This run uses the IHP SG13G2 PDK with a modified .lib file. The gates' delay, capacitance and power values were changed, so the results differ from those of the original IHP SG13G2. The other PDK files (.lef, .gds, wire RC) are unchanged.

File: src/rtl/multi_alarm_clock_pkg.sv
// multi_alarm_clock_pkg: shared channel state type, BCD widths/limits and BCD time helpers.
package multi_alarm_clock_pkg;
  typedef enum logic [1:0] {IDLE, RINGING, SNOOZED} ch_state_t;
  localparam int HOUR_W = 6;
  localparam int MIN_W = 7;
  localparam logic [HOUR_W-1:0] MAX_HOUR = 6'h23;
  localparam logic [MIN_W-1:0] MAX_MIN = 7'h59;
  // BCD ordering matches numeric ordering once the units digits are known valid
  function automatic logic bcd_valid(input logic [HOUR_W-1:0] h, input logic [MIN_W-1:0] m);
    return h[3:0] <= 4'd9 && m[3:0] <= 4'd9 && h <= MAX_HOUR && m <= MAX_MIN;
  endfunction
  function automatic logic [MIN_W-1:0] bcd_inc_min(input logic [MIN_W-1:0] m);
    return m == MAX_MIN ? '0 : m[3:0] == 4'd9 ? {m[6:4] + 3'd1, 4'd0} : {m[6:4], m[3:0] + 4'd1};
  endfunction
  function automatic logic [HOUR_W-1:0] bcd_inc_hour(input logic [HOUR_W-1:0] h);
    return h == MAX_HOUR ? '0 : h[3:0] == 4'd9 ? {h[5:4] + 2'd1, 4'd0} : {h[5:4], h[3:0] + 4'd1};
  endfunction
endpackage

File: src/rtl/multi_alarm_clock_channel.sv
// alarm_channel: one alarm slot with alarm time, ring timer and FSM.
// Snooze state and counter exist only with MULTI_ALARM_SNOOZE_EN defined.
module alarm_channel import multi_alarm_clock_pkg::*; #(
`ifdef MULTI_ALARM_SNOOZE_EN
  parameter int SNOOZE_MIN = 5,
`endif
  parameter int RING_MIN = 10
) (
  input  logic              clk,
  input  logic              rst,
  input  logic              ev,
  input  logic              min_tick,
  input  logic              en,
  input  logic              load,
  input  logic              dismiss,
`ifdef MULTI_ALARM_SNOOZE_EN
  input  logic              snooze,
`endif
  input  logic [HOUR_W-1:0] set_hours,
  input  logic [MIN_W-1:0]  set_minutes,
  input  logic [HOUR_W-1:0] hours,
  input  logic [MIN_W-1:0]  minutes,
  output logic              active
);
  localparam logic [3:0] RING_L = 4'(RING_MIN);
  ch_state_t state;
  logic [HOUR_W-1:0] alarm_hours;
  logic [MIN_W-1:0] alarm_minutes;
  logic [3:0] ring_cnt;
  logic match;
`ifdef MULTI_ALARM_SNOOZE_EN
  localparam logic [3:0] SNOOZE_L = 4'(SNOOZE_MIN);
  logic [3:0] snooze_cnt;
`endif
  assign match = hours == alarm_hours && minutes == alarm_minutes;
  assign active = state == RINGING;
  always_ff @(posedge clk or negedge rst)
    if (!rst) begin
      state <= IDLE;
      alarm_hours <= '0;
      alarm_minutes <= '0;
      ring_cnt <= '0;
`ifdef MULTI_ALARM_SNOOZE_EN
      snooze_cnt <= '0;
`endif
    end else begin
      if (load) begin
        alarm_hours <= set_hours;
        alarm_minutes <= set_minutes;
      end
      // disable and reprogramming override every other transition
      if (!en || load) state <= IDLE;
      else
        case (state)
          IDLE:
            if (ev && match) begin
              state <= RINGING;
              ring_cnt <= RING_L;
            end
          RINGING:
            if (dismiss) state <= IDLE;
`ifdef MULTI_ALARM_SNOOZE_EN
            else if (snooze) begin
              state <= SNOOZED;
              snooze_cnt <= SNOOZE_L;
            end
`endif
            else if (min_tick) begin
              ring_cnt <= ring_cnt - 4'd1;
              if (ring_cnt == 4'd1) state <= IDLE;
            end
`ifdef MULTI_ALARM_SNOOZE_EN
          SNOOZED:
            if (dismiss) state <= IDLE;
            else if (min_tick) begin
              snooze_cnt <= snooze_cnt - 4'd1;
              if (snooze_cnt == 4'd1) begin
                state <= RINGING;
                ring_cnt <= RING_L;
              end
            end
`endif
          default: state <= IDLE;
        endcase
    end
endmodule

File: src/rtl/multi_alarm_clock.sv
// multi_alarm_clock: BCD 24h clock with NUM_ALARMS alarm channels.
// Optional snooze support via MULTI_ALARM_SNOOZE_EN.
module multi_alarm_clock import multi_alarm_clock_pkg::*; #(
  parameter int NUM_ALARMS    = 4,
  parameter int TICKS_PER_MIN = 60,
  parameter int SNOOZE_MIN    = 5,
  parameter int RING_MIN      = 10
) (
  input  logic                  clk,
  input  logic                  rst,
  input  logic                  set_time,
  input  logic [HOUR_W-1:0]     set_hours,
  input  logic [MIN_W-1:0]      set_minutes,
  input  logic                  set_alarm,
  input  logic [2:0]            alarm_sel,
  input  logic [NUM_ALARMS-1:0] alarm_on,
  input  logic                  snooze,
  input  logic                  dismiss,
  output logic [HOUR_W-1:0]     hours,
  output logic [MIN_W-1:0]      minutes,
  output logic [NUM_ALARMS-1:0] alarm_active,
  output logic                  alarm_triggered
);
  localparam int PW = $clog2(TICKS_PER_MIN);
  logic [PW-1:0] presc;
  logic min_tick, set_ok, time_load, ev_q;
  assign min_tick = presc == PW'(TICKS_PER_MIN - 1);
  assign set_ok = bcd_valid(set_hours, set_minutes);
  assign time_load = set_time && set_ok;
  assign alarm_triggered = |alarm_active;
  always_ff @(posedge clk or negedge rst)
    if (!rst) begin
      presc <= '0;
      hours <= '0;
      minutes <= '0;
      ev_q <= 1'b0;
    end else begin
      ev_q <= time_load || min_tick;
      if (time_load) begin
        hours <= set_hours;
        minutes <= set_minutes;
        presc <= '0;
      end else begin
        presc <= min_tick ? '0 : presc + 1'b1;
        if (min_tick) begin
          minutes <= bcd_inc_min(minutes);
          if (minutes == MAX_MIN) hours <= bcd_inc_hour(hours);
        end
      end
    end
`ifndef MULTI_ALARM_SNOOZE_EN
  logic unused_snooze;
  localparam int unused_snooze_min = SNOOZE_MIN;
  assign unused_snooze = snooze;
`endif
  for (genvar i = 0; i < NUM_ALARMS; i++) begin : g_ch
    alarm_channel #(
`ifdef MULTI_ALARM_SNOOZE_EN
      .SNOOZE_MIN(SNOOZE_MIN),
`endif
      .RING_MIN(RING_MIN)
    ) u_ch (
      .clk(clk),
      .rst(rst),
      .ev(ev_q),
      .min_tick(min_tick),
      .en(alarm_on[i]),
      .load(set_alarm && set_ok && alarm_sel == 3'(i)),
      .dismiss(dismiss),
`ifdef MULTI_ALARM_SNOOZE_EN
      .snooze(snooze),
`endif
      .set_hours(set_hours),
      .set_minutes(set_minutes),
      .hours(hours),
      .minutes(minutes),
      .active(alarm_active[i])
    );
  end
endmodule
File: config.mk
export PLATFORM = ihp-sg13g2
export DESIGN_NAME = multi_alarm_clock
export DESIGN_NICKNAME = d
export VERILOG_FILES = /design/src/rtl/multi_alarm_clock_pkg.sv /design/src/rtl/multi_alarm_clock_channel.sv /design/src/rtl/multi_alarm_clock.sv
export SDC_FILE = /design/constraint.sdc
export NUM_CORES = 1
export LEC_CHECK = 0
export BUFFER_PORTS_ARGS = -buffer_cell sg13g2_buf_2
export CORE_MARGIN = 24
export CORE_UTILIZATION = 45
export DETAILED_ROUTE_END_ITERATION = 10
export LIB_FILES = /design/modified/sg13g2_stdcell_typ_1p20V_25C.lib
export PLACE_DENSITY_LB_ADDON = 0.25
export SKIP_LAST_GASP = 1
export SYNTH_ARGS = -nofsm -noshare
export SYNTH_HDL_FRONTEND = slang
export SYNTH_HIERARCHICAL = 1
export SYNTH_SLANG_ARGS = --single-unit
File: constraint.sdc
create_clock -name clk -period 7.3 [get_ports clk]
set_input_delay 0.365 -clock clk [delete_from_list [all_inputs] [get_ports clk]]
set_output_delay 0.365 -clock clk [all_outputs]
set_load 0.05 [all_outputs]
File: ihp-sg13g2_excerpts/config.mk
# From ihp-sg13g2/config.mk (excerpt)
# A value set with ?= is a default, which the design's own settings replace.
export DONT_USE_CELLS += \
sg13g2_lgcp_1 \
sg13g2_sighold \
sg13g2_slgcp_1 \
sg13g2_dfrbp_2
export MIN_ROUTING_LAYER    ?= Metal2
export MAX_ROUTING_LAYER    ?= Metal5
File: ihp-sg13g2_excerpts/tech.lef
# From ihp-sg13g2/lef/sg13g2_tech.lef (excerpt)
LAYER Metal2
  TYPE ROUTING ;
  DIRECTION VERTICAL ;
  PITCH 0.48 ;
  WIDTH 0.20 ;
END Metal2
LAYER Metal3
  TYPE ROUTING ;
  DIRECTION HORIZONTAL ;
  PITCH 0.42 ;
  WIDTH 0.20 ;
END Metal3
LAYER Metal4
  TYPE ROUTING ;
  DIRECTION VERTICAL ;
  PITCH 0.48 ;
  WIDTH 0.20 ;
END Metal4
LAYER Metal5
  TYPE ROUTING ;
  DIRECTION HORIZONTAL ;
  PITCH 0.42 ;
  WIDTH 0.20 ;
END Metal5
# From ihp-sg13g2/lef/sg13g2_stdcell.lef (excerpt)
SITE CoreSite
  CLASS CORE ;
  SIZE 0.48 BY 3.78 ;
END CoreSite
File: ihp-sg13g2_excerpts/setRC.tcl
# From ihp-sg13g2/setRC.tcl (excerpt)
# kohm/um and pF/um, for estimates until the routed wires are extracted.
set_layer_rc -layer Metal2 -resistance 2.53519E-03 -capacitance 1.69121E-04
set_layer_rc -layer Metal3 -resistance 1.54329E-03 -capacitance 1.82832E-04
set_layer_rc -layer Metal4 -resistance 6.31424E-04 -capacitance 1.66454E-04
set_layer_rc -layer Metal5 -resistance 6.84051E-04 -capacitance 8.57431E-05
set_wire_rc -signal -resistance 2.07259E-03 -capacitance 1.73072E-04
set_wire_rc -clock -resistance 2.48603E-03 -capacitance 1.44812E-04
File: ihp-sg13g2_excerpts/modified/cells.lib
/* modified .lib: these are not the original PDK's values */
/* Excerpt of the modified library that the flow read. It holds, for a selection of cell families,
   the type with the most total area after synthesis of run 1. Some cells of the worst setup path
   after synthesis of run 1 are included. Delay tables are given for some arcs of that path, cut to
   the rows and columns near its slews and loads. The other tables are samples, cut to their first
   index points. Other cells, attributes and tables are omitted. */
/* /design/modified/sg13g2_stdcell_typ_1p20V_25C.lib (modified) */
library (sg13g2_stdcell_typ_1p20V_25C) {
  delay_model : table_lookup;
  capacitive_load_unit (1,pf);
  leakage_power_unit : "1pW";
  time_unit : "1ns";
  voltage_unit : "1V";
  input_threshold_pct_fall : 50;
  input_threshold_pct_rise : 50;
  nom_voltage : 1.2;
  output_threshold_pct_fall : 50;
  output_threshold_pct_rise : 50;
  slew_lower_threshold_pct_fall : 20;
  slew_lower_threshold_pct_rise : 20;
  slew_upper_threshold_pct_fall : 80;
  slew_upper_threshold_pct_rise : 80;
  power_lut_template (POWER_7x7ds1) {
    variable_1 : input_transition_time;
    variable_2 : total_output_net_capacitance;
  }
  lu_table_template (TIMING_DELAY_7x7ds1) {
    variable_1 : input_net_transition;
    variable_2 : total_output_net_capacitance;
  }
  power_lut_template (passive_POWER_7x1ds1) {
    variable_1 : input_transition_time;
  }
  cell (sg13g2_a21oi_1) {
    area : 9.072;
    pin (Y) {
      direction : "output";
      function : "!((A1*A2)+B1)";
      max_capacitance : 0.3;
      timing () {
        related_pin : "A2";
        timing_sense : negative_unate;
        timing_type : combinational;
        cell_rise (TIMING_DELAY_7x7ds1) {
          index_1 ("0.0186, 0.0966, 0.174");
          index_2 ("0.001, 0.0234");
          values ( \
            "0.0725281, 0.246115", \
            "0.109724, 0.289921", \
            "0.13218, 0.326668" \
          );
        }
      }
    }
    pin (A1) {
      direction : "input";
      capacitance : 0.00334545;
    }
    pin (A2) {
      direction : "input";
      capacitance : 0.00338493;
    }
    pin (B1) {
      direction : "input";
      capacitance : 0.0031949;
    }
  }
  cell (sg13g2_a221oi_1) {
    area : 14.5152;
    cell_leakage_power : 137.335;
    pin (Y) {
      direction : "output";
      function : "!((A1*A2)+(B1*B2)+C1)";
      max_capacitance : 0.3;
    }
    pin (A1) {
      direction : "input";
      capacitance : 0.00329287;
    }
    pin (A2) {
      direction : "input";
      capacitance : 0.00333274;
    }
    pin (B1) {
      direction : "input";
      capacitance : 0.00324623;
    }
    pin (B2) {
      direction : "input";
      capacitance : 0.00335285;
    }
    pin (C1) {
      direction : "input";
      capacitance : 0.00317005;
    }
  }
  cell (sg13g2_and2_1) {
    area : 9.072;
    cell_leakage_power : 101.831;
    pin (X) {
      direction : "output";
      function : "(A*B)";
      max_capacitance : 0.3;
      timing () {
        related_pin : "A";
        timing_sense : positive_unate;
        timing_type : combinational;
        cell_rise (TIMING_DELAY_7x7ds1) {
          index_1 ("0.0186, 0.0966, 0.174");
          index_2 ("0.001, 0.0234");
          values ( \
            "0.11138, 0.226938", \
            "0.165458, 0.282652", \
            "0.200946, 0.319528" \
          );
        }
      }
    }
    pin (A) {
      direction : "input";
      capacitance : 0.00264426;
    }
    pin (B) {
      direction : "input";
      capacitance : 0.00263756;
    }
  }
  cell (sg13g2_buf_1) {
    area : 7.2576;
    cell_leakage_power : 69.4997;
    pin (X) {
      direction : "output";
      function : "A";
      max_capacitance : 0.3;
      timing () {
        related_pin : "A";
        timing_sense : positive_unate;
        timing_type : combinational;
        cell_rise (TIMING_DELAY_7x7ds1) {
          index_1 ("0.0186, 0.0966, 0.174");
          index_2 ("0.0234, 0.039");
          values ( \
            "0.136072, 0.187491", \
            "0.176089, 0.227592", \
            "0.201519, 0.252925" \
          );
        }
      }
    }
    pin (A) {
      direction : "input";
      capacitance : 0.00237656;
    }
  }
  cell (sg13g2_dfrbpq_1) {
    area : 48.9888;
    cell_leakage_power : 505.411;
    pin (Q) {
      direction : "output";
      function : "IQ";
      max_capacitance : 0.3;
      timing () {
        related_pin : "CLK";
        timing_sense : non_unate;
        timing_type : rising_edge;
        cell_rise (TIMING_DELAY_7x7ds1) {
          index_1 ("0.0186, 0.0966");
          index_2 ("0.001, 0.0234, 0.039");
          values ( \
            "0.261041, 0.369999, 0.442336", \
            "0.323785, 0.433702, 0.506234" \
          );
        }
      }
    }
    pin (CLK) {
      direction : "input";
      capacitance : 0.00285277;
      internal_power () {
        rise_power (passive_POWER_7x1ds1) {
          index_1 ("0.0186, 0.0966");
          values ( \
            "0.00938978, 0.00906142" \
          );
        }
      }
    }
    pin (D) {
      direction : "input";
      capacitance : 0.00146221;
    }
    pin (RESET_B) {
      direction : "input";
      capacitance : 0.00523926;
    }
    ff (IQ,IQN) {
      clear : "RESET_B'";
      clocked_on : "CLK";
      next_state : "D";
    }
  }
  cell (sg13g2_inv_1) {
    area : 5.4432;
    cell_leakage_power : 29.6115;
    pin (Y) {
      direction : "output";
      function : "!(A)";
      max_capacitance : 0.3;
      timing () {
        related_pin : "A";
        timing_sense : negative_unate;
        timing_type : combinational;
        cell_rise (TIMING_DELAY_7x7ds1) {
          index_1 ("0.0186, 0.0966");
          index_2 ("0.001, 0.0234");
          values ( \
            "0.0281736, 0.116309", \
            "0.0545718, 0.174509" \
          );
        }
      }
    }
    pin (A) {
      direction : "input";
      capacitance : 0.00298215;
    }
  }
  cell (sg13g2_mux2_1) {
    area : 18.144;
    cell_leakage_power : 120.706;
    pin (X) {
      direction : "output";
      function : "(!S*A0)+(S*A1)";
      max_capacitance : 0.3;
      timing () {
        related_pin : "A0";
        timing_sense : positive_unate;
        timing_type : combinational;
        cell_rise (TIMING_DELAY_7x7ds1) {
          index_1 ("0.0186, 0.0966");
          index_2 ("0.001, 0.0234");
          values ( \
            "0.0948702, 0.179673", \
            "0.137516, 0.222718" \
          );
        }
      }
      internal_power () {
        related_pin : "S";
        rise_power (POWER_7x7ds1) {
          index_1 ("0.0186, 0.0966, 0.174");
          index_2 ("0.001, 0.0234");
          values ( \
            "0.0112552, 0.0117271", \
            "0.0111419, 0.0115899", \
            "0.0111032, 0.0114635" \
          );
        }
      }
    }
    pin (A0) {
      direction : "input";
      capacitance : 0.00244688;
    }
    pin (A1) {
      direction : "input";
      capacitance : 0.00253846;
    }
    pin (S) {
      direction : "input";
      capacitance : 0.00444427;
    }
  }
  cell (sg13g2_nand4_1) {
    area : 10.8864;
    cell_leakage_power : 80.5832;
    pin (Y) {
      direction : "output";
      function : "!(A*B*C*D)";
      max_capacitance : 0.3;
      timing () {
        related_pin : "D";
        timing_sense : negative_unate;
        timing_type : combinational;
        cell_rise (TIMING_DELAY_7x7ds1) {
          index_1 ("0.174, 0.3294");
          index_2 ("0.001, 0.0234, 0.039");
          values ( \
            "0.139214, 0.286846, 0.363957", \
            "0.182324, 0.379198, 0.473472" \
          );
        }
      }
    }
    pin (A) {
      direction : "input";
      capacitance : 0.00333039;
    }
    pin (B) {
      direction : "input";
      capacitance : 0.00349199;
    }
    pin (C) {
      direction : "input";
      capacitance : 0.00351372;
    }
    pin (D) {
      direction : "input";
      capacitance : 0.00347923;
    }
  }
  cell (sg13g2_nor2_1) {
    area : 7.2576;
    pin (Y) {
      direction : "output";
      function : "!(A+B)";
      max_capacitance : 0.3;
      timing () {
        related_pin : "A";
        timing_sense : negative_unate;
        timing_type : combinational;
        cell_fall (TIMING_DELAY_7x7ds1) {
          index_1 ("0.3294, 0.6408, 1.263");
          index_2 ("0.001, 0.0234");
          values ( \
            "0.16818, 0.411377", \
            "0.221016, 0.563731", \
            "0.288334, 0.776332" \
          );
        }
      }
    }
    pin (A) {
      direction : "input";
      capacitance : 0.00328393;
    }
    pin (B) {
      direction : "input";
      capacitance : 0.00315258;
    }
  }
  cell (sg13g2_nor4_2) {
    area : 21.7728;
    cell_leakage_power : 93.7814;
    pin (Y) {
      direction : "output";
      function : "!(A+B+C+D)";
      max_capacitance : 0.6;
    }
    pin (A) {
      direction : "input";
      capacitance : 0.00621959;
    }
    pin (B) {
      direction : "input";
      capacitance : 0.00617453;
    }
    pin (C) {
      direction : "input";
      capacitance : 0.00612582;
    }
    pin (D) {
      direction : "input";
      capacitance : 0.00597669;
    }
  }
  cell (sg13g2_o21ai_1) {
    area : 9.072;
    cell_leakage_power : 60.7872;
    pin (Y) {
      direction : "output";
      function : "!((A1+A2)*B1)";
      max_capacitance : 0.3;
      timing () {
        related_pin : "A1";
        timing_sense : negative_unate;
        timing_type : combinational;
        cell_fall (TIMING_DELAY_7x7ds1) {
          index_1 ("0.0966, 0.174");
          index_2 ("0.001, 0.0234");
          values ( \
            "0.101765, 0.245411", \
            "0.124942, 0.286754" \
          );
        }
      }
    }
    pin (A1) {
      direction : "input";
      capacitance : 0.00421444;
    }
    pin (A2) {
      direction : "input";
      capacitance : 0.00417575;
    }
    pin (B1) {
      direction : "input";
      capacitance : 0.00401204;
    }
  }
  cell (sg13g2_or2_1) {
    area : 9.072;
    cell_leakage_power : 56.2985;
    pin (X) {
      direction : "output";
      function : "(A+B)";
      max_capacitance : 0.3;
      timing () {
        related_pin : "A";
        timing_sense : positive_unate;
        timing_type : combinational;
        cell_fall (TIMING_DELAY_7x7ds1) {
          index_1 ("0.0186, 0.0966");
          index_2 ("0.001, 0.0234, 0.039");
          values ( \
            "0.118692, 0.201441, 0.247557", \
            "0.156273, 0.240074, 0.286231" \
          );
        }
      }
    }
    pin (A) {
      direction : "input";
      capacitance : 0.0025675;
    }
    pin (B) {
      direction : "input";
      capacitance : 0.002389;
    }
  }
  cell (sg13g2_xor2_1) {
    area : 14.5152;
    cell_leakage_power : 166.335;
    pin (X) {
      direction : "output";
      function : "(A^B)";
      max_capacitance : 0.3;
      timing () {
        related_pin : "A";
        timing_sense : non_unate;
        timing_type : combinational;
        cell_rise (TIMING_DELAY_7x7ds1) {
          index_1 ("0.0186, 0.0966, 0.174");
          index_2 ("0.001, 0.0234");
          values ( \
            "0.102771, 0.333667", \
            "0.152844, 0.391592", \
            "0.183487, 0.440353" \
          );
        }
      }
      internal_power () {
        related_pin : "B";
        rise_power (POWER_7x7ds1) {
          index_1 ("0.0186, 0.0966");
          index_2 ("0.001, 0.0234");
          values ( \
            "0.00779263, 0.00733346", \
            "0.00702842, 0.00696754" \
          );
        }
      }
    }
    pin (A) {
      direction : "input";
      capacitance : 0.00597508;
    }
    pin (B) {
      direction : "input";
      capacitance : 0.00534103;
    }
  }
}
The following results are with the modified .lib, not the original.
---- After elaboration in Yosys (flattened, before gate mapping) ----
Cells that the tools add are included.
cells by class
  reductions and logical operators ........ 51
  muxes and demuxes ....................... 51
  div/mod/pow operators ................... 0
  $lt $le $gt $ge ......................... 4
  bitwise logic cells ..................... 4
  shift-type cells ........................ 0
  multipliers ............................. 0
  $add $sub $neg .......................... 9
  eq/ne operators ......................... 48
operator list
  operator                                                               number
  4-bit 2-to-1 mux                                                       12
  6-bit 2-to-1 mux                                                       7
  2-bit 2-to-1 mux                                                       20
  4-bit != test, second input constant                                   8
  4-bit case mux with 2 select lines                                     4
  7-bit equality test                                                    4
  7-bit 2-to-1 mux                                                       4
  6-bit equality test                                                    4
  5-bit AND reduction                                                    4
  1-bit logical AND                                                      17
  4-bit by 1-bit equality test with 1-bit output, second input constant  4
  2-bit != test, second input constant                                   8
  2-bit case mux with 2 select lines                                     4
  4-bit by 1-bit subtractor with 4-bit output, second input constant     4
  3-bit AND reduction                                                    5
  6-bit equality test, second input constant                             2
  3-bit by 1-bit != test with 1-bit output, second input constant        4
  2-bit nonzero test                                                     6
  4-bit by 1-bit adder with 4-bit output, second input constant          2
  2-bit by 1-bit equality test with 1-bit output, second input constant  4
  4-bit equality test, second input constant                             2
  4-bit less-or-equal comparator, second input constant                  2
  2-bit logical NOT                                                      4
  2-bit by 1-bit != test with 1-bit output, second input constant        4
  other kinds (15)                                                       28
word-level totals
  output and inout port bits .............. 18
  memory bits (writable) .................. 0
  bits in read-only memories .............. 0
  bits in latches ......................... 0
  register bits ........................... 96
  logic and storage cells ................. 189
  memories kept ........................... 0
  bits of input ports ..................... 26

---- Depth between registers and ports, before layout ----
Gate-level depths: netlist of run 1.
  depth after elaboration ................. 9
  depth in mapped cells ................... 9
  gate-level depth less buffers ........... 8

---- By module ----
The synthesis of run 1 kept the hierarchy.
by module, submodules not included
  module                             cells an instance  instances  area an instance (um^2)  sequential area each (um^2)
  alarm_channel at g_ch[0].u_ch ...  78                 3          1672.9                   881.8
  multi_alarm_clock                  140                1          2209.8                   979.8
  alarm_channel at g_ch[3].u_ch      78                 1          1676.5                   881.8

---- Worst setup path before layout of run 1 ----
No wires, ideal clock.
  kind .................................... input-to-reg
  from .................................... input set_hours[5]
  to ...................................... register g_ch[2].u_ch.ring_cnt[3]
  library setup time ...................... 0.241 ns
  path buffers ............................ 1
  cell stages on the path ................. 9
  required time ........................... 7.059 ns
  data arrival time ....................... 2.664 ns
  setup slack ............................. 4.395 ns
  cell sequence ........................... or2_1 a21oi_1 o21ai_1 nor4_1 nor2_1 nand4_1 buf_1 nor2b_1 a221oi_1
between the ends
  word-level cells in the longest chain between the ends .. 8
RTL lines
  what                            line                             RTL
  start, declared                 multi_alarm_clock.sv:12          input logic [HOUR_W-1:0] set_hours,
  6-bit less-or-equal comparator  multi_alarm_clock_pkg.sv:10      return h[3:0] <= 4'd9 && m[3:0] <= 4'd9 && h <= MAX_HOUR && m <= MAX_MIN;
  1-bit logical AND (2 in a row)  multi_alarm_clock_pkg.sv:10
  1-bit logical AND (2 in a row)  multi_alarm_clock.sv:68          .load(set_alarm && set_ok && alarm_sel == 3'(i)),
  1-bit logical OR                multi_alarm_clock_channel.sv:52  if (!en || load) state <= IDLE;
  1-bit inverter (no line)        --
  5-bit AND reduction (no line)   --
  end signal, assigned            multi_alarm_clock_channel.sv:69  ring_cnt <= ring_cnt - 4'd1;
  end, declared                   multi_alarm_clock_channel.sv:29  logic [3:0] ring_cnt;
No other way between the ends.
A chain may end at the register's enable or synchronous reset.

---- Final worst setup path of run 1 ----
  from .................................... input set_minutes[2]
  to ...................................... register g_ch[3].u_ch.ring_cnt[3]
between the ends
  word-level cells in the longest chain between the ends .. 9
  elaborated cells between the ends (all ways) .. 10
  those cells by class .................... 2 x order compare; 1 x bitwise; 7 x reduce/logical
RTL lines
  what                              line                             RTL
  start, declared                   multi_alarm_clock.sv:13          input logic [MIN_W-1:0] set_minutes,
  4-bit less-or-equal comparator    multi_alarm_clock_pkg.sv:10
  1-bit logical AND (2 in a row)    multi_alarm_clock_pkg.sv:10
  1-bit logical AND *               multi_alarm_clock_pkg.sv:10
  1-bit logical AND * (2 in a row)  multi_alarm_clock.sv:68
  1-bit logical OR *                multi_alarm_clock_channel.sv:52
  1-bit inverter (no line) *        --
  5-bit AND reduction (no line) *   --
  end signal, assigned              multi_alarm_clock_channel.sv:69
  end, declared                     multi_alarm_clock_channel.sv:29
Every way passes the cells marked *; elsewhere a longest branch is shown, timed or not.

---- Use of the excerpt's cells after synthesis of run 1 ----
instances and area
  cell              number  total area (um^2)
  dfrbpq_1          92      4507.0
  mux2_1            59      1070.5
  xor2_1            56      812.9
  nor4_2            17      370.1
  nor2_1            35      254.0
  and2_1            17      154.2
  o21ai_1           16      145.2
  nand4_1           13      141.5
  a221oi_1          8       116.1
  inv_1             16      87.1
  a21oi_1           8       72.6
  buf_1             10      72.6
  or2_1             6       54.4
  other types (16)  99      1046.8
  all cells         452     8905.0

---- Slew, load and delay along the worst setup path after synthesis of run 1 ----
No wires, ideal clock.
launch
  kind .................................... input-to-reg
  arrival at the input port ............... 0.3650 ns
arc by arc
  cell      timing arc  edge in and out  input slew (ns)  output load (pF)  arc delay (ns)
  or2_1     A to X      fall to fall     0.0000           0.0033            0.1183
  a21oi_1   A2 to Y     fall to rise     0.0367           0.0087            0.1410
  o21ai_1   A1 to Y     rise to fall     0.1307           0.0158            0.2125
  nor4_1    C to Y      fall to rise     0.1652           0.0218            0.7601
  nor2_1    A to Y      rise to fall     0.8101           0.0066            0.3358
  nand4_1   D to Y      fall to rise     0.2743           0.0024            0.1783
  buf_1     A to X      rise to rise     0.1414           0.0246            0.1947
  nor2b_1   B_N to Y    rise to rise     0.1288           0.0032            0.2474
  a221oi_1  B1 to Y     rise to fall     0.1121           0.0015            0.1103
at the end point
  data arrival time ....................... 2.6636 ns
  required time ........................... 7.0588 ns
  setup slack ............................. 4.3952 ns

The following results are with the modified .lib, not the original.
==> impl_results.md, run 1 <==
- CTS Hold Bufs: 0
- GPL Wtd Cong: around 0.50
- CP max-delay cell: nor4_1
- Initial Util: 0.465
- Final setup viols: 0
- Critical Path Fanout Max: 8
- Top post-synthesis cells by count: dfrbpq_1 (92), mux2_1 (59), xor2_1 (56), nor2_1 (35)
- Top-area cell type share of the netlist area: 0.506
- Die extent in y: roughly 190 um
- Global route total overflow: 0
- Total Routed Length: approximately 16000 um
- Worst EP arrival: around 4.4 ns
- Max-cap violations: 0
- Hold Vio Cnt, Final: 0
- # rows: 36
- Metal4 WL: 259 um
- I/O Pins: 44
- TritonCTS Buffers: 17
- PortBufs: 42
- Failing checks: fanout limit
- CTS resizes: 0
- H-tree depth: 4
- Setup bufs post-CTS: 0
- Unique cell type count in the Yosys netlist: 29
- WL Metal2: 8580 um
- Crit end category: flip-flop
- Clock latency on the worst-skew pair: approximately 0.36 ns
- Worst IR Drop VDD: 0.00241 V
- Die width: around 190 um
- Hold Path Class: in2reg
- Syn_nets: between 400 and 500
- Max-slew violations: 0
- Via count: between 3000 and 4000
- N_diodes: 0
- GR Layer Usage Metal4: 0
- Number of max-fanout violations in the final report: 1
- CTS tree: built
- Most instantiated library cell after synthesis: dfrbpq_1
- Fin crit share: 0.591
- Seq/Total Area, Yosys: 0.506
- Leakage: 364 nW
- CP Cell Sequence: buf_2 > o21ai_1 > and2_1 > o21ai_1 > nor4_1 > nor2_1 > nand4_1 > nor2_1 > a221oi_1
- Metal3 WL: around 7500 um
- ANT nets after route: 0
- Detail Placement HPWL: 12400 um
- Largest area contributor in the netlist: dfrbpq_1
- Clock Pin Slew Worst Setup and Hold Paths: roughly 0.040 ns
- Grt Metal3 use: 0.103
- Clock sinks: a little over 90
- Initial antenna violation count: 0
- Outcome: finished, violations left
- Crit path required time: 7.36 ns
- Routed len/inst: 30.2 um
- Total die area: 35600 um^2
- Clock Skew: ~0.0043 ns
- Vias in the first global route: roughly 3800
- Remaining DRCs: 0
- Metal2 Track Usage GR: 0.153
- Nets: 565
- Largest net degree at the start of global routing: 17
- PwrDens: 160 nW/um^2
- Placed instance area: roughly 9500 um^2
- Core Box Area: between 15000 and 20000 um^2
- GRT Max-Usage Layer: Metal2
- Vias/cell: 6.45
- Flops & latches, synth: 92
- Worst-Margin Slew: 1.93 ns
- Setup TNS: 0 ns
- Worst setup SP type: primary input
- Critical path's largest stage delay: 1.64 ns
- Max frequency: 232 MHz
- Slew margin rel.: 0.232
- Tap cell instance count: 0
- Clk buf depth: 2
- Mapped Cells: 452
- Drt pass-1 iters: 4
- Mapped Area: 8910 um^2
- Synthesis-to-layout area growth: 15.1%
- Synthesized area per cell: 19.7 um^2
- Setup repair after global routing missed its margin: false
- Fin area: 10200 um^2
- Clock Root Buffer: buf_8
- Largest cells by area after synthesis: dfrbpq_1 (51%), mux2_1 (12%), xor2_1 (9.1%)
- First-pass GRT wire length: 25400 um
- Share of cells above drive strength 1: 0.150
- GRT Util Overall: 0.0626
- YS warnings: 7
- Post-synth top flop: dfrbpq_1
- Fin crit period: 4.31 ns
- Iter 0 DRT Violations: 129
- CP Class: in2reg
==> per-layer routing <==
metal   share of wire  up-vias
Metal3           0.46       35
Metal1              -     1846
Metal5              0        -
Metal4          0.016        0
Metal2           0.53     1606
==> cell families (layout without fill, tap and decap cells) <==
group                  Yosys count  count (layout)  share of synthesized area
flip-flops                      92              92                      0.506
XOR/XNOR                        62              62                      0.101
buffers and inverters           26             115                     0.0179
AND/OR/NAND/NOR                166             166                      0.193
multiplexers                    63              63                      0.129
AO/OA/AOI/OAI                   43              43                     0.0526
==> layout make-up <==
type                    instances  area [um^2]
multi-input cells             334         4240
fillers                      1030         8890
inverters                      16         87.1
clock inverters                 4         21.8
repair buffers                 78          642
flip-flops and latches         92         4510
clock buffers                  17          749
==> critical path: cells and delay by family <==
kind | cells | cell delay, ns
AO/OA/AOI/OAI | 3 | 0.75
AND/OR/NAND/NOR | 5 | 3.17
buffers and inverters | 1 | 0.11
==> layout by cell type (no fill, tap or decap), drive strengths merged <==
cell,synthesis,layout
xor2,56,56
nand2,12,12
nand3,13,13
dfrbpq,92,92
a21o,8,8
or4,1,1
buf,10,95
mux2,63,63
nand2b,14,14
nor2b,13,13
and2,17,17
inv,16,20
nor4,25,25
and3,2,2
or2,7,7
xnor2,6,6
a221oi,8,8
nor2,35,35
a22oi,3,3
or3,4,4
o21ai,16,16
and4,1,1
a21oi,8,8
nand4,13,13
nand3b,3,3
nor3,6,6
==> metrics by stage <==
stage,cells,utilization,hold slack (ns),power (W),worst slack (ns)
3_5_place_dp,520,0.495,0.496,0.00101,2.65
6_report,541,0.535,0.301,0.00164,2.99
5_1_grt,541,0.535,0.287,0.00170,2.54
4_1_cts,541,0.535,0.277,0.00165,2.99
3_3_place_gp,520,0.495,0.494,0.00100,2.72
2_1_floorplan,452,-,0.479,0.000925,4.40
==> flip-flops by register name, indices dropped and copies added, names as in the netlist <==
signal                   flops
ev_q                         1
g_ch.u_ch/alarm_hours       24
g_ch.u_ch/alarm_minutes     28
g_ch.u_ch/ring_cnt          16
g_ch.u_ch/state              4
hours                        6
minutes                      7
presc                        6
==> path summary, 6_finish.rpt <==
| kind | startpoint | endpoint | slack [ns] | cells past startpoint |
|---|---|---|---|---|
| max in group asynchronous | rst | g_ch[0].u_ch/alarm_hours[4]$_DFFE_PN0P_ | 5.67 | 5 |
| hold / removal | set_minutes[4] | g_ch[0].u_ch/alarm_minutes[4]$_DFFE_PN0P_ | 0.30 | 2 |
| min in group asynchronous | rst | presc[4]$_DFF_PN0_ | 0.37 | 1 |
| setup / recovery | set_minutes[2] | g_ch[3].u_ch/ring_cnt[3]$_DFFE_PN0P_ | 2.99 | 9 |
| setup reg to reg | presc[0]$_DFF_PN0_ | g_ch[1].u_ch/ring_cnt[3]$_DFFE_PN0P_ | 3.52 | 7 |
| hold reg to reg | g_ch[0].u_ch/alarm_hours[4]$_DFFE_PN0P_ | g_ch[0].u_ch/alarm_hours[4]$_DFFE_PN0P_ | 0.51 | 1 |
==> report_power, final <==
group | switching [W] | internal [W]
clock network | 0.000156 | 0.000481
logic | 0.000137 | 0.000141
registers | 0.0000537 | 0.000670
(Power assumes the default switching activity.)
==> run 2: changes to the inputs <==
Settings changed: ABC_AREA from default to 1.
Clock period 7.3 ns to 3.97 ns, I/O delays scaled along.
The following results are with the modified .lib, not the original.
==> impl_results.md, run 2 <==
- CTS resizes: 0
- Via count: approximately 4800
- CP Cell Sequence: buf_2 > nor2_1 > nand2_1 > a21oi_2 > nand3b_1 > inv_1 > nand3_1 > inv_1 > buf_1 > buf_1 > buf_1 > nand2_1 > o21ai_1
- Worst setup SP type: primary input
- PortBufs: 42
- Initial antenna violation count: 0
- Largest net degree at the start of global routing: 17
- Seq/Total Area, Yosys: 0.453
- Metal4 WL: 691 um
- Clk buf depth: 2
- Total Routed Length: 19200 um
- Clock Root Buffer: buf_8
- Largest cells by area after synthesis: dfrbpq_1 (45%), nand2_1 (14%), o21ai_1 (4.9%)
- Nets: 836
- Outcome: finished, violations left
- Overall power consumption: between 0.003 and 0.004 W
- Setup bufs post-CTS: 0
- CP bufs+invs: 6
- CTS tree: built
- Top-area cell type share of the netlist area: 0.453
- Mapped Cells: between 700 and 800
- PwrDens: 294 nW/um^2
- Drt pass-1 iters: 4
- Setup TNS: 0 ns
- Tap cell instance count: 0
- Share of cells above drive strength 1: 0.172
- WL Metal2: between 10000 and 15000 um
- # rows: 38
- CP delay by family, top: buffers and inverters
- Crit end category: flip-flop
- Post-synth top flop: dfrbpq_1
- CP Class: in2reg
- Largest area contributor in the netlist: dfrbpq_1
- Worst EP arrival: 2.71 ns
- R2R Path Start: minutes[4]$_DFFE_PN0P_
- Total die area: 38700 um^2
- Core Box Area: around 21000 um^2
- GRT Util Overall: 0.0689
- Hold_sp: set_minutes[4]
- Max reg flops: 28
- Top post-synthesis cells by count: nand2_1 (190), dfrbpq_1 (92), inv_1 (81), o21ai_1 (54), a21oi_1 (44)
- Detail Placement HPWL: 15000 um
- Worst-Margin Slew: between 0.5 and 0.6 ns
- Critical path's largest stage delay: 0.31 ns
- R2R Setup Slk: 1.40 ns
- Clock latency on the worst-skew pair: 0.36 ns
- N_diodes: 0
- Most frequent cells in the layout: nand2_1 (190), dfrbpq_1 (92), inv_1 (85)
- Metal3 WL: 8110 um
- Setup repair after global routing missed its margin: false
- Max-cap violations: 0
- Worst IR Drop VDD: about 0.0043 V
- Hold Vio Cnt, Final: 0
- Most used cell along the critical path: buf_1
- CTS Hold Bufs: 0
- Final setup viols: 0
- Initial Util: 0.467
- Vias/cell: 5.90
- Leakage: ~400 nW
- CP max-delay cell: a21oi_2
- Syn_nets: ~740
- Most instantiated library cell after synthesis: nand2_1
- Global route total overflow: 0
- Slew margin rel.: 0.781
- Clock sinks: 92
- Synthesized area per cell: 13.9 um^2
- Reg2Reg Capture Point: hours[3]$_DFFE_PN0P_
- Largest register by flop count: g_ch.u_ch/alarm_minutes
- H-tree depth: 4
- Hold Path Sink: g_ch[3].u_ch/alarm_minutes[4]$_DFFE_PN0P_
- First-pass GRT wire length: 30900 um
- Fin crit period: 2.58 ns
- Unique cell type count in the Yosys netlist: 27
- Fin crit share: 0.650
- TritonCTS Buffers: 17
- Flops & latches, synth: about 90
- YS warnings: 7
- Largest regs: g_ch.u_ch/alarm_minutes x28, g_ch.u_ch/alarm_hours x24, g_ch.u_ch/ring_cnt x16
- Routed len/inst: 23.7 um
- ANT nets after route: 0
- Die extent in y: 197 um
- Hold Path Class: in2reg
- Max frequency: 387 MHz
- Clock Skew: 0.00538 ns
- Clock Pin Slew Worst Setup and Hold Paths: 0.04 ns
- I/O Pins: 44
- Vias in the first global route: 4862
- Iter 0 DRT Violations: 242
- Synthesis-to-layout area growth: 14.1%
- Crit path required time: 4.10 ns
- Die width: 197 um
- Worst path depth: 13
- Commonest non-fill, non-tap cell in the layout: nand2_1
- Number of max-fanout violations in the final report: 1
- Hold path cells: 2
- Max-slew violations: 0
- Critical Path Fanout Max: 8
- Mapped Area: 9940 um^2
- GPL Wtd Cong: 0.470
- Reg2Reg Depth: 8
- Failing checks: fanout limit
- Remaining DRCs: 0
run 2: cell types whose count changed in the layout (fill, tap and decap cells not counted), sizes merged, moves of 10 or more:
cell / delta
and2: -16
a21oi: +37
mux2: -39
nand2: +203
xnor2: +15
inv: +98
nor2: +16
xor2: -49
o21ai: +38
nor4: -21
nand4: -10
nor2b: -13
run 2: how the worst max path moves through the flow:
stage / startpoint / endpoint / slack (ns)
global placement: set_minutes[2] / g_ch[2].u_ch/alarm_minutes[0]$_DFFE_PN0P_ / 1.04
global route: set_hours[2] / g_ch[2].u_ch/ring_cnt[1]$_DFFE_PN0P_ / 1.04
CTS: set_minutes[2] / g_ch[2].u_ch/alarm_minutes[2]$_DFFE_PN0P_ / 1.39
detailed placement: set_hours[2] / g_ch[2].u_ch/alarm_minutes[2]$_DFFE_PN0P_ / 0.99
floorplan: minutes[4]$_DFFE_PN0P_ / hours[3]$_DFFE_PN0P_ / 1.54
finish: set_hours[2] / g_ch[2].u_ch/alarm_minutes[2]$_DFFE_PN0P_ / 1.39
run 2: stage by stage:
stage          cell area [um^2]  setup slack [ns]   util  hold slack [ns]  instances
2_1_floorplan              9940              1.54      -            0.361        715
3_3_place_gp              10600              1.04  0.496            0.486        791
3_5_place_dp              10600             0.994  0.496            0.489        791
4_1_cts                   11300              1.39  0.532            0.108        812
5_1_grt                   11300              1.04  0.532            0.112        812
6_report                  11300              1.39  0.532            0.134        812
run 2: cells by family after synthesis:
logic type | Yosys count | share of synthesized area
AOI/OAI and AO/OA | 105 | 0.0975
xor gates and xnor gates | 28 | 0.0409
buffers and inverters | 124 | 0.0803
DFF | 92 | 0.453
muxes | 24 | 0.0438
and+or+nand+nor | 342 | 0.284
run 2: area by class of cell:
cell class,count,area [um^2]
timing repair buffer,86,700
clock inverter,4,21.8
fill,1237,9970
clock buffer,17,749
multi-input combinational,499,4630
sequential,92,4510
inverter,114,724
run 2: routing by layer:
| layer | vias up | share of wire | global-route usage |
|---|---|---|---|
| Metal1 | 2505 | - | - |
| Metal2 | 2176 | 0.54 | 0.175 |
| Metal4 | 2 | 0.036 | 0.00137 |
| Metal3 | 106 | 0.42 | 0.107 |
| Metal5 | - | 0.00062 | 0 |
run 2: power by group:
part | internal, W | switching (W)
Clock | 0.000884 | 0.000286
Sequential | 0.00127 | 0.000115
Combinational | 0.000328 | 0.000451
==> run 3: changes to the inputs <==
Settings changed: ABC_AREA 1 to 0.
Clock period 3.97 ns to 2.45 ns, I/O delays scaled along.
The following results are with the modified .lib, not the original.
==> impl_results.md, run 3 (synthesized netlist as in run 1, its figures left out) <==
- # rows: 36
- CTS tree: built
- Remaining DRCs: 0
- Clock sinks: 92
- Share of cells above drive strength 1: 0.169
- Tap cell instance count: 0
- Number of max-fanout violations in the final report: 1
- Via count: 3787
- CP bufs+invs: 4
- PortBufs: 42
- Vias/cell: 6.32
- Critical path's largest stage delay: 0.35 ns
- Initial Util: 0.465
- Critical Path Fanout Max: 6
- Global route total overflow: 0
- Fin crit share: 0.913
- GRT Util Overall: 0.0677
- Slew margin rel.: 0.824
- Hold WS: 0.0526 ns
- Largest regs: g_ch.u_ch/alarm_minutes x28, g_ch.u_ch/alarm_hours x24, g_ch.u_ch/ring_cnt x16
- ANT nets after route: 0
- Max reg flops: 28
- Drt pass-1 iters: 4
- H-tree depth: 4
- Hold Vio Cnt, Final: 0
- Crit end category: flip-flop
- Overall power consumption: 0.00505 W
- Die width: 189 um
- Routed len/inst: 29.2 um
- Total Routed Length: 17500 um
- Most used cell along the critical path: buf_1
- Clock latency on the worst-skew pair: 0.36 ns
- Iter 0 DRT Violations: 200
- Max-slew violations: 0
- CTS Hold Bufs: 0
- Hold Path Class: in2reg
- Clock Root Buffer: buf_8
- Setup repair after global routing missed its margin: false
- Fillcell total: 999
- Nets: 612
- TritonCTS Buffers: 17
- Worst-Margin Slew: 0.441 ns
- Commonest non-fill, non-tap cell in the layout: dfrbpq_1
- Setup ws final: ~0.21 ns
- Total die area: about 36000 um^2
- Largest net degree at the start of global routing: 17
- Leakage: ~350 nW
- Worst IR Drop VDD: 0.00416 V
- Max frequency: 447 MHz
- Crit path from: presc[3]$_DFF_PN0_
- Core Box Area: around 19000 um^2
- Crit path required time: 2.62 ns
- Die extent in y: roughly 190 um
- Pre-CTS WS: -0.195 ns
- GPL Wtd Cong: 0.522
- Clk buf depth: 2
- Worst setup SP type: flip-flop
- Largest register by flop count: g_ch.u_ch/alarm_minutes
- CP delay by family, top: simple AND/OR/NAND/NOR gates
- Max-cap violations: 0
- Clock Skew: a little under 0.004 ns
- N_diodes: 0
- First-pass GRT wire length: 27400 um
- Initial antenna violation count: 0
- CP Cell Sequence: nand4_1 > buf_1 > buf_1 > nor4_2 > buf_2 > nand4_1 > buf_1 > mux2_1 > mux2_1
- Synthesis-to-layout area growth: 21.0%
- Vias in the first global route: ~3900
- CP max-delay cell: dfrbpq_1
- CP Class: reg2reg
- Final setup viols: 0
- Fin crit period: between 2 and 2.5 ns
- Finished Core Util: 0.563
- Worst EP arrival: 2.40 ns
- Hold_sp: set_hours[0]
- Outcome: finished, violations left
- I/O Pins: 44
- R2R Path Start: presc[3]$_DFF_PN0_
- Failing checks: fanout limit
- Detail Placement HPWL: 13400 um
- Most frequent cells in the layout: dfrbpq_1 (89), buf_1 (82), mux2_1 (59)
- Clock Pin Slew Worst Setup and Hold Paths: 0.04 ns
- PwrDens: about 470 nW/um^2
## run 3: cell count changes in the layout (fill, tap and decap cells not counted), moves of 35 or more
| cell | before | now |
|---|---|---|
| o21ai_1 | 54 | 16 |
| nand2_1 | 190 | 12 |
| buf_1 | 44 | 82 |
| inv_1 | 85 | 20 |
| a21oi_1 | 44 | 8 |
| mux2_1 | 24 | 59 |
| xor2_1 | 7 | 56 |
## run 3: worst paths after layout
path | slack (ns) | cells after the start | end
max | 0.21 | 9 | hours[1]$_DFFE_PN0P_
min | 0.05 | 2 | g_ch[0].u_ch/alarm_hours[0]$_DFFE_PN0P_
max reg2reg | 0.21 | 9 | hours[1]$_DFFE_PN0P_
min reg2reg | 0.52 | 1 | g_ch[3].u_ch/alarm_hours[5]$_DFFE_PN0P_
max in group asynchronous | 1.58 | 3 | g_ch[3].u_ch/ring_cnt[1]$_DFFE_PN0P_
min in group asynchronous | 0.12 | 1 | presc[1]$_DFF_PN0_
## run 3: final cells by class
type                    count  area (um^2)  share of cell area
flip-flops and latches     92         4510               0.419
multi-input cells         334         4290               0.398
clock inverters             4         21.8             0.00202
clock buffers              28          829              0.0770
inverters                  16         87.1             0.00808
repair buffers            125         1040              0.0962
## run 3: timing repair
action | CTS | global route
resized for setup | 0 | 1
setup endpoints to repair | 0 | 15
setup buffers | 0 | 5
hold endpoints to repair | 0 | 0
## run 3: worst reg2reg max path, delay by kind of cell, from the launching register on
| family | cells | stage delay, ns |
|---|---|---|
| simple gates | 3 | 0.71 |
| buf+inv | 4 | 0.68 |
| flops | 1 | 0.35 |
| mux | 2 | 0.30 |
## run 3: per-stage QoR
step	setup TNS (ns)	cells	instance area [um^2]
CTS	0	594	10700
global placement	-1.28	562	9870
detailed placement	-2.65	562	9870
floorplan	-0.724	452	8960
global route	0	599	10800
finish	0	599	10800
## run 3: layer usage
metal   global-route usage  up-vias  routed length [um]
Metal1                   -     1949                   -
Metal2               0.166     1776                9150
Metal4                   0        0                 319
Metal5                   0        -                   0
Metal3               0.111       62                8010
## run 3: report_power, final
group	switching, W	internal [W]
logic	0.000434	0.000442
registers	0.000166	0.00200
clock network	0.000502	0.00151
